## config.mk

```make
export PLATFORM = asap7
export DESIGN_NAME = if_id_queue
export DESIGN_NICKNAME = d
export VERILOG_FILES = /design/src/rtl/ifid_pkg.sv /design/src/rtl/ifid_fifo_ctrl.sv /design/src/rtl/if_id_queue.sv
export SDC_FILE = /design/constraint.sdc
export NUM_CORES = 1
export LEC_CHECK = 0
export BUFFER_PORTS_ARGS = -buffer_cell BUFx2_ASAP7_75t_R
export CORE_MARGIN = 1.2
export CORE_UTILIZATION = 50
export CORNER = TC
export DETAILED_ROUTE_END_ITERATION = 6
export PLACE_DENSITY = 0.73
export RECOVER_POWER = 25
export SKIP_CTS_REPAIR_TIMING = 1
export SKIP_LAST_GASP = 1
export SYNTH_ARGS = -nofsm -noshare
export SYNTH_HDL_FRONTEND = slang
export SYNTH_HIERARCHICAL = 1
export SYNTH_MINIMUM_KEEP_SIZE = 0
export SYNTH_SLANG_ARGS = --single-unit
```

## constraint.sdc

```tcl
# times in ps, capacitances in fF
create_clock -name clk -period 410 [get_ports clk]
set_clock_uncertainty 20 [all_clocks]
set_input_delay 82 -clock clk [delete_from_list [all_inputs] [get_ports clk]]
set_output_delay 82 -clock clk [all_outputs]
set_load 2 [all_outputs]
```

## src/rtl/ifid_pkg.sv

```systemverilog
// ifid_pkg: shared widths, NOP encoding and entry type for the IF/ID decoupling queue.
package ifid_pkg;
    localparam int DEF_PC_W    = 32;
    localparam int DEF_INSTR_W = 32;
    localparam logic [31:0] NOP_INSTR = 32'h0000_0000;
    typedef struct packed {
        logic [DEF_PC_W-1:0]    pc;
        logic [DEF_INSTR_W-1:0] instr;
    } fetch_entry_t;
endpackage

```

## src/rtl/ifid_fifo_ctrl.sv

```systemverilog
// ifid_fifo_ctrl: circular-buffer pointers and occupancy; flush overrides push/pop.
module ifid_fifo_ctrl #(
    parameter int DEPTH = 2,
    parameter int AW    = $clog2(DEPTH),
    parameter int CW    = $clog2(DEPTH + 1)
) (
    input  logic          clk,
    input  logic          reset,
    input  logic          push,
    input  logic          pop,
    input  logic          flush,
    output logic [AW-1:0] rd_ptr,
    output logic [AW-1:0] wr_ptr,
    output logic [CW-1:0] count,
    output logic          full,
    output logic          empty
);
    localparam logic [CW-1:0] FULL_CNT = CW'(DEPTH);
    logic do_push, do_pop;
    assign full    = count == FULL_CNT;
    assign empty   = count == '0;
    assign do_push = push && !full;
    assign do_pop  = pop && !empty;
    // Power-of-two depth lets the pointers wrap by natural overflow.
    always_ff @(posedge clk or negedge reset) begin
        if (!reset) begin
            rd_ptr <= '0;
            wr_ptr <= '0;
            count  <= '0;
        end else if (flush) begin
            rd_ptr <= '0;
            wr_ptr <= '0;
            count  <= '0;
        end else begin
            if (do_push) wr_ptr <= wr_ptr + AW'(1);
            if (do_pop)  rd_ptr <= rd_ptr + AW'(1);
            count <= count + CW'(do_push) - CW'(do_pop);
        end
    end
endmodule

```

## src/rtl/if_id_queue.sv

```systemverilog
// if_id_queue: in-order {pc, instr} queue between fetch and decode with flush.
// Define IFID_BYPASS_EN to pass an entry straight through when the queue is empty.
module if_id_queue
    import ifid_pkg::*;
#(
    parameter int DEPTH   = 2,
    parameter int PC_W    = DEF_PC_W,
    parameter int INSTR_W = DEF_INSTR_W
) (
    input  logic                       clk,
    input  logic                       reset,
    input  logic                       in_valid,
    output logic                       in_ready,
    input  logic [PC_W-1:0]            in_pc,
    input  logic [INSTR_W-1:0]         in_instr,
    output logic                       out_valid,
    input  logic                       out_ready,
    output logic [PC_W-1:0]            out_pc,
    output logic [INSTR_W-1:0]         out_instr,
    input  logic                       flush,
    output logic [$clog2(DEPTH+1)-1:0] count
);
    localparam int AW = $clog2(DEPTH);
    typedef struct packed {
        logic [PC_W-1:0]    pc;
        logic [INSTR_W-1:0] instr;
    } entry_t;
    entry_t        mem [DEPTH];
    logic [AW-1:0] rd_ptr, wr_ptr;
    logic          full, empty, push, pop, byp;
`ifdef IFID_BYPASS_EN
    assign byp = empty && in_valid && !flush;
`else
    assign byp = 1'b0;
`endif
    assign in_ready  = !full;
    assign out_valid = !empty || byp;
    assign pop       = out_ready && !empty && !flush;
    // A bypassed entry consumed in the same cycle never touches storage.
    assign push      = in_valid && !full && !flush && !(byp && out_ready);
    ifid_fifo_ctrl #(.DEPTH(DEPTH)) u_ctrl (
        .clk    (clk),
        .reset  (reset),
        .push   (push),
        .pop    (pop),
        .flush  (flush),
        .rd_ptr (rd_ptr),
        .wr_ptr (wr_ptr),
        .count  (count),
        .full   (full),
        .empty  (empty)
    );
    always_ff @(posedge clk or negedge reset) begin
        if (!reset) begin
            for (int i = 0; i < DEPTH; i++) mem[i] <= '0;
        end else if (push) begin
            mem[wr_ptr] <= '{pc: in_pc, instr: in_instr};
        end
    end
    assign out_pc    = !out_valid ? '0 : byp ? in_pc : mem[rd_ptr].pc;
    assign out_instr = !out_valid ? INSTR_W'(NOP_INSTR) : byp ? in_instr : mem[rd_ptr].instr;
endmodule
```

[Word-level counts from Yosys, hierarchy flattened]
Index checks and enable logic that the tools add are counted.
Word-level totals
  RAM bits: 0
  latch bits: 0
  register bits: 132
  input port bits: 69
  ROM bits: 0
  word-level logic and storage cells: 43
  memories: 0
  output and inout bits: 68
Cells by class
  order comparisons: 3
  div/mod/pow operators: 0
  bitwise operators: 2
  shift operators: 0
  mux-type cells: 13
  reductions and logical operators: 13
  $mul: 0
  equality and inequality tests: 1
  add/sub/neg operators: 4
Operators by type and width (count)
  two-way mux 64 bit: 4
  bitwise mux 128 bit: 1
  demux 64 bit (select 1 bit): 1
  two-way mux 32 bit: 2
  logical AND 1 bit: 7
  >= comparator 2 bit, second input constant: 2
  two-way mux 1 bit: 4
  inverter 1 -> 2 bit: 2
  nonzero test 2 bit: 2
  zero test 1 bit: 3
  adder 1 bit, second input constant: 2
  adder 2 x 1 -> 2 bit: 1
  == test 2 bit, second input constant: 1
  zero test 2 bit: 1
  less-than comparator 2 x 1 -> 1 bit, second input constant: 1
  two-way mux 2 bit: 1
  subtractor 2 x 1 -> 2 bit: 1

[Longest topological paths before layout]
Gate-level depths: netlist of run 1.
  depth after elaboration: 8
  gate-level depth with buffers: 10
  depth with buffers taken out: 8

[Cells and area by module]
Netlist of run 1, hierarchy kept.
Modules (own cells, without submodules)
  if_id_queue: cells an instance 741, area an instance 103.518 µm², instances 1, sequential area each 48.522 µm²
  ifid_fifo_ctrl: cells an instance 29, area an instance 3.849 µm², instances 1, sequential area each 1.516 µm²

[Worst setup path after synthesis of run 1]
No wires, ideal clock.
  path kind: register to register
  from: register u_ctrl.count[0]
  to: register u_ctrl.count[1]
  setup time: 7.7 ps
  data arrival time: 325.1 ps
  setup slack: 57.3 ps
  required time: 382.3 ps
  cell stages (with the launch flop): 10
  path buffers: 2
  period minus slack after synthesis: 352.7 ps
  cell sequence: DFFASRHQNx1 > AND2x4 > INVx1 > BUFx2 > BUFx2 > AND3x1 > INVx2 > OA211x2 > OR3x1 > AND2x4
Between the ends
  elaborated cells on any way between the ends: 13
  classes of those cells: add/sub: 2; eq/ne: 1; mux: 1; reduce/logical: 9
RTL lines
  start: declaration: line ifid_fifo_ctrl.sv:14  | output logic [CW-1:0] count,
  start signal: assignment: line ifid_fifo_ctrl.sv:37  | count <= count + CW'(do_push) - CW'(do_pop);
  zero test 2 bit: line ifid_fifo_ctrl.sv:21  | assign empty = count == '0;
  net empty: line if_id_queue.sv:30  | logic full, empty, push, pop, byp;
  zero test 1 bit
  net out_valid: line if_id_queue.sv:16  | output logic out_valid,
  logical AND 1 bit (2 in a row): line if_id_queue.sv:38  | assign pop = out_ready && !empty && !flush;
  net pop: line if_id_queue.sv:30
  logical AND 1 bit: line ifid_fifo_ctrl.sv:23  | assign do_pop = pop && !empty;
  subtractor 2 x 1 -> 2 bit: line ifid_fifo_ctrl.sv:37
  two-way mux 2 bit: line ifid_fifo_ctrl.sv:30  | end else if (flush) begin
The timed path passes the listed nets, and every way through them passes these cells.
A chain may end at the register's enable or synchronous reset.

[Worst setup path after layout of run 1]
  from: register u_ctrl.rd_ptr
  to: output out_pc[9]
Between the ends
  word-level cells in the longest chain between the ends: 5
RTL lines
  start: declaration: line ifid_fifo_ctrl.sv:12  | output logic [AW-1:0] rd_ptr,
  start signal: assignment: line ifid_fifo_ctrl.sv:36  | if (do_pop) rd_ptr <= rd_ptr + AW'(1);
  inverter 1 -> 2 bit (not written as such): line if_id_queue.sv:60  | assign out_pc = !out_valid ? '0 : byp ? in_pc : mem[rd_ptr].pc;
  two-way mux 64 bit (3 in a row)
  two-way mux 32 bit: line if_id_queue.sv:60
  end: declaration: line if_id_queue.sv:18  | output logic [PC_W-1:0] out_pc,
No other way between the ends. The select of a mux whose other input is x is not followed.

==> impl_metrics.py, run 1 <==
metrics = {
    "logic_synthesis": {
        "post_synth_inst_count": 770,
        "seq_area_frac_synth": 0.466,
        "synth.top_cells.by_area": "DFFASRHQNx1, OA211x2, AND5x1, OR5x1, OA21x2",
        "synth_most_common_cell": "INVx1",
        "synth-seq-cells": 132,
        "syn_area_cell_sq_um": 0.139,
        "yosys.cell_types.count": 26,
        "synth_flop_cell": "DFFASRHQNx1",
        "ys_warn_count": 33,
        "synth_xor_area_frac": 0.00163,
        "synth_simple_gate_area_frac": 0.205,
        "yosys.area_share.adder": 0,
        "synth_compound_area_frac": 0.197,
        "synth_comb_area_leader": "simple AND/OR/NAND/NOR gates",
        "area_of_the_mapped_netlist_sq_um": 107,
        "synth_top_cells_by_count": "INVx1, DFFASRHQNx1, BUFx2, OA21x2, OA211x2",
        "synth_async_sr_flop_share": 1.00,
        "netlist.top_cell.by_area": "DFFASRHQNx1",
        "synth.top_cell.area_share": 0.466,
    },
    "sta": {
        "max-slew-margin-rel": 0.286,
        "worst_hold_slack_ps": 21.8,
        "grt_setup_unrepaired": "yes",
        "worst_margin_slew_ps": 228,
        "tns_ps": 0,
        "achievable_frequency_ghz": 2.45,
        "period_share": 0.996,
        "finalSetupViolCount": 0,
        "drv_slew": 0,
        "min_period_ps": 408,
        "hold_violations": 0,
    },
    "hold_path": {
        "hold_path_class": "in2async",
    },
    "setup_path": {
        "cp-start-kind": "flop",
        "crit_type": "reg2out",
        "crit_path_end_kind": "output port",
        "worstPathRequired_ps": 308,
        "crit_arrival_ps": 306,
        "critPathMaxFanout": 24,
    },
    "floorplanning": {
        "rows": 53,
        "die_h_um": 17.1,
        "die-width_um": 17.1,
        "design.core.area_sq_um": 209,
        "initial_utilization": 0.515,
        "floorplan_die_area_sq_um": 291,
        "pin_count": 137,
    },
    "placed_design": {
        "post-place-cells": 1075,
        "port-buffer-count": 136,
        "gpl.final_weighted_congestion": 0.539,
        "post_dp_hpwl_um": 1510,
    },
    "grt": {
        "grt_first_pass_wirelength_um": 3990,
        "grt_use_total": 0.107,
        "number_of_global_route_vias_before_repair": 7795,
        "grt_max_degree": 111,
        "global_route_total_overflow": 0,
    },
    "routing": {
        "vias": 8846,
        "drtAntennaViolNets": 0,
        "m3_routed_wl_um": 1300,
        "post_drt_via_cell_ratio": 7.85,
        "drt_pass1_iterations": 4,
        "routed_wire_length_per_instance_um": 2.38,
        "initialDrtViolationCount": 214,
        "wirelength_m2_um": 884,
        "drc": 0,
        "drt-total-wl_um": 2680,
        "m4_wirelength_um": 399,
    },
    "flow_run": {
        "maxCapViolCount": 0,
    },
    "final_layout": {
        "area_growth_syn_to_layout_pct": 20.2,
        "layout-drive-gt1-share": 0.406,
        "nNetsFinal": 1078,
        "insertedDiodeCount": 0,
        "final_cells": 1127,
    },
    "pwr": {
        "vdd_ir_drop_max_mv": 2.82,
        "p_leak_nw": 99.4,
        "cellPowerDensity_nw_per_um2": 9510,
    },
    "clock_tree": {
        "clkSlewWorstSetupHoldPaths_ps": 15,
        "worst_skew_pair.late_latency_ps": 84,
        "cts_sinks": 132,
        "cts_buffer_depth": 2,
        "cts_inserted_buffers": 17,
        "clock_root_buffer": "BUFx4",
        "clock_tree_from_tritoncts": "built",
        "htree_num_levels": 4,
    },
    "outcome": {
        "run_status": "completed",
    },
}
flip-flops by register name (all words and copies together), names as in the netlist:
name           cells
u_ctrl/rd_ptr      1
u_ctrl/wr_ptr      1
mem              128
u_ctrl/count       2
power breakdown:
part / leakage [nW] / switching [mW] / total (mW) / internal, mW
sequential: 23.2 / 0.0535 / 0.514 / 0.461
clock: 7.78 / 0.153 / 0.405 / 0.252
combinational: 68.5 / 0.150 / 0.308 / 0.157
final cells by class:
type,instances,area [sq um]
Fill cell,1113,79.6
Sequential cell,132,50.0
Multi-Input combinational cell,405,43.3
Timing Repair Buffer,179,15.0
Inverter,140,6.34
Tie cell,132,5.77
Clock buffer,26,4.99
Tap cell,106,3.09
Clock inverter,5,0.394
Timing Repair inverter,2,0.117
placed cells by master, fill, tap and decap left out, types with 3 or more instances in the layout:
master       count
AND2x4           3
AND3x1           4
AND5x1          64
AO21x1           5
AO21x2          60
BUFx10          21
BUFx12f          4
BUFx2          140
BUFx3           22
BUFx4f           3
BUFx6f          10
BUFx8            3
DFFASRHQNx1    132
INVx1          131
INVx2            8
INVx3            4
INVx4            3
NAND2x1         64
OA211x2         65
OA21x2          66
OR5x1           64
TIEHIx1        132
cell families after synthesis:
group	count (synthesis)
xor gates and xnor gates	1
buffers and inverters	231
DFF	132
and+or+nand+nor	206
other	2
AOI/OAI and AO/OA	198
layer usage:
metal,vias up,GRT usage,part of all wire
M7,-,0,0
M1,3091,-,-
M3,834,0.209,0.48
M5,0,0.0316,0.037
M6,0,0,0
M4,111,0.0318,0.15
M2,4810,0.253,0.33
critical path: stages (launching register included):
cell and delay, ps:
DFFASRHQNx1 78, INVx4 17, BUFx6f 22, BUFx12f 25
NAND2x1 10, OA211x2 38, BUFx2 23
worst paths after layout:
| kind | startpoint | end | slack [ps] | cells past startpoint |
|---|---|---|---|---|
| setup / recovery | u_ctrl/rd_ptr | out_pc[9] | 2 | 6 |
| hold / removal | reset | u_ctrl/count[1] | 22 | 1 |
| setup reg to reg | u_ctrl/wr_ptr | mem[14] | 77 | 4 |
| hold reg to reg | mem[110] | mem[110] | 52 | 2 |
| max in group asynchronous | reset | mem[26] | 176 | 2 |
| min in group clk | in_instr[1] | mem[1] | 23 | 3 |
metrics by stage:
step	worst slack [ps]	area, sq um	total power, mW	util
floorplan	57.3	113	0.758	-
global placement	66.8	121	0.818	0.580
detailed placement	63.7	121	0.820	0.580
CTS	-27.0	126	1.22	0.606
global route	-7.88	129	1.26	0.618
finish	1.79	129	1.23	0.618
(Power assumes the default switching activity.)
==> run 2: changes to the inputs <==
--- a/config.mk
+++ b/config.mk
@@ -10,6 +10,7 @@
 export CORE_UTILIZATION = 50
 export CORNER = TC
 export DETAILED_ROUTE_END_ITERATION = 6
+export GPL_TIMING_DRIVEN = 0
 export PLACE_DENSITY = 0.73
 export RECOVER_POWER = 25
 export SKIP_CTS_REPAIR_TIMING = 1
==> run 2 against run 1 <==
Sequential share of layout area shrank 1.1 points. Via count up 1.7%. Sequential power hardly changed. Core utilization is 1.7 points higher. Highest routed layer unchanged. Clock-buffer cell count is 1 lower. Sequential cell count stayed put. Non-clock buffer count up 57. Die area is the same. Clock power decreased by 2%. Hold slack lost 13 ps.
==> impl_metrics.py, run 2 (synthesized netlist as in run 1, its figures left out) <==
metrics = {
    "outcome": {
        "run_status": "completed",
    },
    "final_layout": {
        "nNetsFinal": 1133,
        "final_cells": 1182,
        "largest_register_ffs": 128,
        "top_regs": "mem: 128 flops, u_ctrl/count: 2 flops",
        "area_growth_syn_to_layout_pct": 23.5,
        "insertedDiodeCount": 0,
        "mostFrequentLayoutCell": "BUFx2",
        "final_core_utilization": 0.636,
        "mostFrequentLayoutCells": "BUFx2, INVx1, DFFASRHQNx1, TIEHIx1, OA21x2",
        "max_flop_register": "mem",
        "layout-drive-gt1-share": 0.436,
    },
    "routing": {
        "drtAntennaViolNets": 0,
        "post_drt_via_cell_ratio": 7.61,
        "drc": 0,
        "drt-total-wl_um": 2840,
        "routed_wire_length_per_instance_um": 2.40,
        "initialDrtViolationCount": 219,
        "vias": 8996,
        "drt_pass1_iterations": 5,
    },
    "sta": {
        "worst_margin_slew_ps": 269,
        "grt_setup_unrepaired": "yes",
        "hold_violations": 0,
        "min_period_ps": 409,
        "drv_slew": 0,
        "max-slew-margin-rel": 0.158,
        "period_share": 0.999,
        "achievable_frequency_ghz": 2.44,
        "finalSetupViolCount": 0,
        "tns_ps": 0,
    },
    "clock_tree": {
        "cts_sinks": 132,
        "htree_num_levels": 4,
        "clock_root_buffer": "BUFx4",
        "worst_skew_pair.late_latency_ps": 84,
        "clkSlewWorstSetupHoldPaths_ps": 15,
        "cts_inserted_buffers": 17,
        "clock_tree_from_tritoncts": "built",
        "cts_buffer_depth": 2,
    },
    "pwr": {
        "p_leak_nw": 103,
        "vdd_ir_drop_max_mv": 3.36,
        "cellPowerDensity_nw_per_um2": 9270,
    },
    "setup_path": {
        "r2r.worst_path.cells": 11,
        "regToRegStartpoint": "u_ctrl/count[1]",
        "crit_path_end_kind": "output port",
        "worstPathRequired_ps": 308,
        "crit_arrival_ps": 307,
        "crit_type": "reg2out",
        "critPathMaxFanout": 10,
        "cp-start-kind": "flop",
        "cp-startpoint": "u_ctrl/count[0]",
    },
    "grt": {
        "grt_first_pass_wirelength_um": 4280,
        "grt_use_total": 0.118,
        "number_of_global_route_vias_before_repair": 8231,
        "global_route_total_overflow": 0,
        "grt_max_degree": 59,
    },
    "placed_design": {
        "post_dp_hpwl_um": 2010,
        "post-place-cells": 1144,
        "gpl.final_weighted_congestion": 0.571,
        "port-buffer-count": 136,
    },
    "floorplanning": {
        "floorplan_die_area_sq_um": 291,
        "design.core.area_sq_um": 209,
        "rows": 53,
        "pin_count": 137,
        "initial_utilization": 0.515,
        "die_h_um": 17.1,
        "die-width_um": 17.1,
    },
    "hold_path": {
        "hold_path_class": "in2async",
    },
    "flow_run": {
        "maxCapViolCount": 0,
    },
}
-- run 2: cell type report --
type                            instances  area (sq um)
Inverter                              140          6.28
Tie cell                              132          5.77
Sequential cell                       132          50.0
Clock inverter                          6         0.467
Fill cell                            1209          76.0
Clock buffer                           25          4.75
Timing Repair Buffer                  146          10.7
Buffer                                 90          8.27
Multi-Input combinational cell        405          43.3
Tap cell                              106          3.09
-- run 2: power breakdown --
group / internal (mW) / switching (mW)
Sequential: 0.461 / 0.0519
Combinational: 0.166 / 0.155
Clock: 0.241 / 0.154
-- run 2: final timing paths --
check / end / slack, ps
max: out_pc[14] / 0.6
min: mem[7] / 9
max reg2reg: u_ctrl/count[1] / 73
min reg2reg: mem[64] / 51
max in group asynchronous: mem[75] / 200
min in group clk: u_ctrl/wr_ptr / 13
-- run 2: metrics by stage --
stage          setup WS, ps  total power, mW  hold slack [ps]  area, sq um
4_1_cts               -57.1             1.23            -15.7          132
5_1_grt               -8.13             1.26             7.10          133
6_report              0.563             1.23             8.53          133
3_5_place_dp           21.4            0.837             51.5          127
2_1_floorplan          57.3            0.758             40.8          113
3_3_place_gp           22.2            0.831             51.4          126
-- run 2: worst max-delay path, stage by stage (launching register included) --
cell	delay, ps
DFFASRHQNx1	62
AND2x4	27
INVx2	12
BUFx6f	23
BUFx3	28
OA211x2	43
BUFx2	23
-- run 2: routing by layer --
metal  vias to the layer above  routed length [um]  track usage
M1                        3202                   -            -
M2                        4901                 970        0.281
M3                         787                1360        0.232
M4                         106                 400       0.0371
M5                           0                 104       0.0314
M6                           0                   0            0
M7                           -                   0            0
==> run 3: changes to the inputs <==
--- a/config.mk
+++ b/config.mk
@@ -6,6 +6,7 @@
 export NUM_CORES = 1
 export LEC_CHECK = 0
 export BUFFER_PORTS_ARGS = -buffer_cell BUFx2_ASAP7_75t_R
+export CORE_ASPECT_RATIO = 1.2
 export CORE_MARGIN = 1.2
 export CORE_UTILIZATION = 50
 export CORNER = TC
==> run 3 against run 2 <==
The run now ends with setup timing unresolved. Die area grew 0.11%. Register-to-register slack worse by 15 ps. Clock-buffer cell count increased by 2. Cell count up 1.4%. Hold slack better by 5.3 ps. Sequential power about the same. Core utilization increased by 2.2 points. Worst setup slack lost 1.8 ps. Routed wire length shrank 1.6%. Largest cell class unchanged. Largest power group unchanged.
==> impl_metrics.py, run 3 (synthesized netlist as in run 1, its figures left out) <==
metrics = {
    "final_layout": {
        "largest_register_ffs": 128,
        "mostFrequentLayoutCell": "BUFx2",
        "top_regs": "mem: 128 flops, u_ctrl/count: 2 flops",
        "mostFrequentLayoutCells": "BUFx2, INVx1, DFFASRHQNx1, TIEHIx1, OA21x2",
        "area_growth_syn_to_layout_pct": 27.5,
        "finish.instance_area_sq_um": 137,
        "max_flop_register": "mem",
        "final_core_utilization": 0.658,
        "filler_cell_count": 1121,
        "nNetsFinal": 1139,
        "layout-drive-gt1-share": 0.439,
        "insertedDiodeCount": 0,
    },
    "setup_path": {
        "timing.rr.end": "u_ctrl/count[1]",
        "crit_path_end_kind": "output port",
        "cp_max_delay_cell": "DFFASRHQNx1",
        "cp-start-kind": "flop",
        "critical-path-top-delay-family": "flip-flops",
        "worstPathRequired_ps": 308,
        "crit_arrival_ps": 309,
        "setup.reg_to_reg.worst_slack_ps": 58,
        "worstPathCellList": "AND2x4, INVx5, BUFx12f, BUFx12f, OA211x2, BUFx6f",
        "regToRegStartpoint": "u_ctrl/count[0]",
        "worst_path_max_stage_delay_ps": 78,
        "crit_type": "reg2out",
        "critical-path-top-cell-by-count": "BUFx12f",
        "r2r.worst_path.cells": 10,
        "cp-startpoint": "u_ctrl/count[1]",
        "cp-endpoint": "out_instr[28]",
        "critical_path_buf_inv_count": 4,
        "timing.critical_path.depth": 6,
        "critPathMaxFanout": 10,
    },
    "grt": {
        "grt_first_pass_wirelength_um": 4160,
        "number_of_global_route_vias_before_repair": 7926,
        "global_route_total_overflow": 0,
        "grt_max_degree": 58,
        "grt_use_total": 0.113,
    },
    "floorplanning": {
        "rows": 58,
        "die-width_um": 15.8,
        "pin_count": 137,
        "design.core.area_sq_um": 208,
        "floorplan_die_area_sq_um": 291,
        "initial_utilization": 0.516,
        "die_h_um": 18.5,
    },
    "sta": {
        "period_share": 1.00,
        "min_period_ps": 411,
        "max-slew-margin-rel": 0.153,
        "tns_ps": -3.86,
        "hold_violations": 0,
        "achievable_frequency_ghz": 2.43,
        "grt_setup_unrepaired": "yes",
        "worst_slack_ps": -1.22,
        "finalSetupViolCount": 7,
        "drv_slew": 0,
        "worst_margin_slew_ps": 271,
        "worst_hold_slack_ps": 13.8,
    },
    "placed_design": {
        "detailedPlace.worstSlack_ps": 23.4,
        "port-buffer-count": 136,
        "place_area_sq_um": 127,
        "gpl.final_weighted_congestion": 0.583,
        "post_dp_hpwl_um": 2000,
    },
    "clock_tree": {
        "cts_buffer_depth": 2,
        "htree_num_levels": 4,
        "worst_skew_pair.late_latency_ps": 83,
        "cts_inserted_buffers": 17,
        "clock_tree_from_tritoncts": "built",
        "cts_sinks": 132,
        "clkSlewWorstSetupHoldPaths_ps": 15,
        "clock_root_buffer": "BUFx4",
    },
    "outcome": {
        "run_status": "finished, violations left",
        "failed_checks": "setup timing",
    },
    "pwr": {
        "cellPowerDensity_nw_per_um2": 9200,
        "vdd_ir_drop_max_mv": 3.53,
        "p_leak_nw": 113,
    },
    "routing": {
        "vias": 8809,
        "drc": 0,
        "drt-total-wl_um": 2790,
        "drt_pass1_iterations": 4,
        "drtAntennaViolNets": 0,
        "routed_wire_length_per_instance_um": 2.33,
        "initialDrtViolationCount": 246,
        "post_drt_via_cell_ratio": 7.35,
    },
    "flow_run": {
        "maxCapViolCount": 0,
    },
    "hold_path": {
        "hold_path_class": "in2reg",
    },
}
-- run 3: changes by cell type in the layout (fill, tap and decap cells not counted), moves of 2 or more --
cell,change
BUFx3,+21
BUFx6f,+21
BUFx12f,+6
BUFx2,-41
BUFx10,+2
INVx2,-2
-- run 3: final cells by class --
type	count	area (sq um)	area share
tie	132	5.77	0.0422
sequential	132	50.0	0.365
inverter	140	6.31	0.0461
clock buffer	27	5.06	0.0370
tap	116	3.38	0.0247
buffer	91	9.01	0.0658
multi-input combinational	405	43.3	0.316
clock inverter	5	0.379	0.00277
timing repair buffer	151	13.7	0.100
-- run 3: worst min-delay path, cell delays in order --
cell and delay [ps]:
BUFx2 13, BUFx2 22, NOR2x1 13
-- run 3: metrics by stage --
stage	total power, mW	cells
global placement	0.831	1152
detailed placement	0.836	1154
CTS	1.24	1186
finish	1.26	1199
global route	1.29	1199
floorplan	0.758	900
-- run 3: routing by layer --
layer,vias up,track usage,wire length [um]
M1,3215,-,-
M2,4768,0.251,912
M3,713,0.236,1430
M4,113,0.0356,349
M5,0,0.0308,96
M6,0,0,0
M7,-,0,0
-- run 3: power by group --
group	switching (mW)	leakage [nW]	total, mW	internal, mW
clock network	0.150	7.83	0.404	0.254
registers	0.0517	23.2	0.512	0.461
logic	0.159	81.7	0.343	0.184
-- run 3: worst min-delay path by stage --
stage | to | slack [ps] | cells past startpoint | start
floorplan | mem[0] | 41 | 0 | reset
global placement | mem[86] | 51 | 2 | mem[86]
detailed placement | mem[96] | 52 | 2 | mem[96]
CTS | mem[5] | -16 | 1 | reset
global route | u_ctrl/wr_ptr | 10 | 3 | flush
finish | u_ctrl/wr_ptr | 14 | 3 | flush
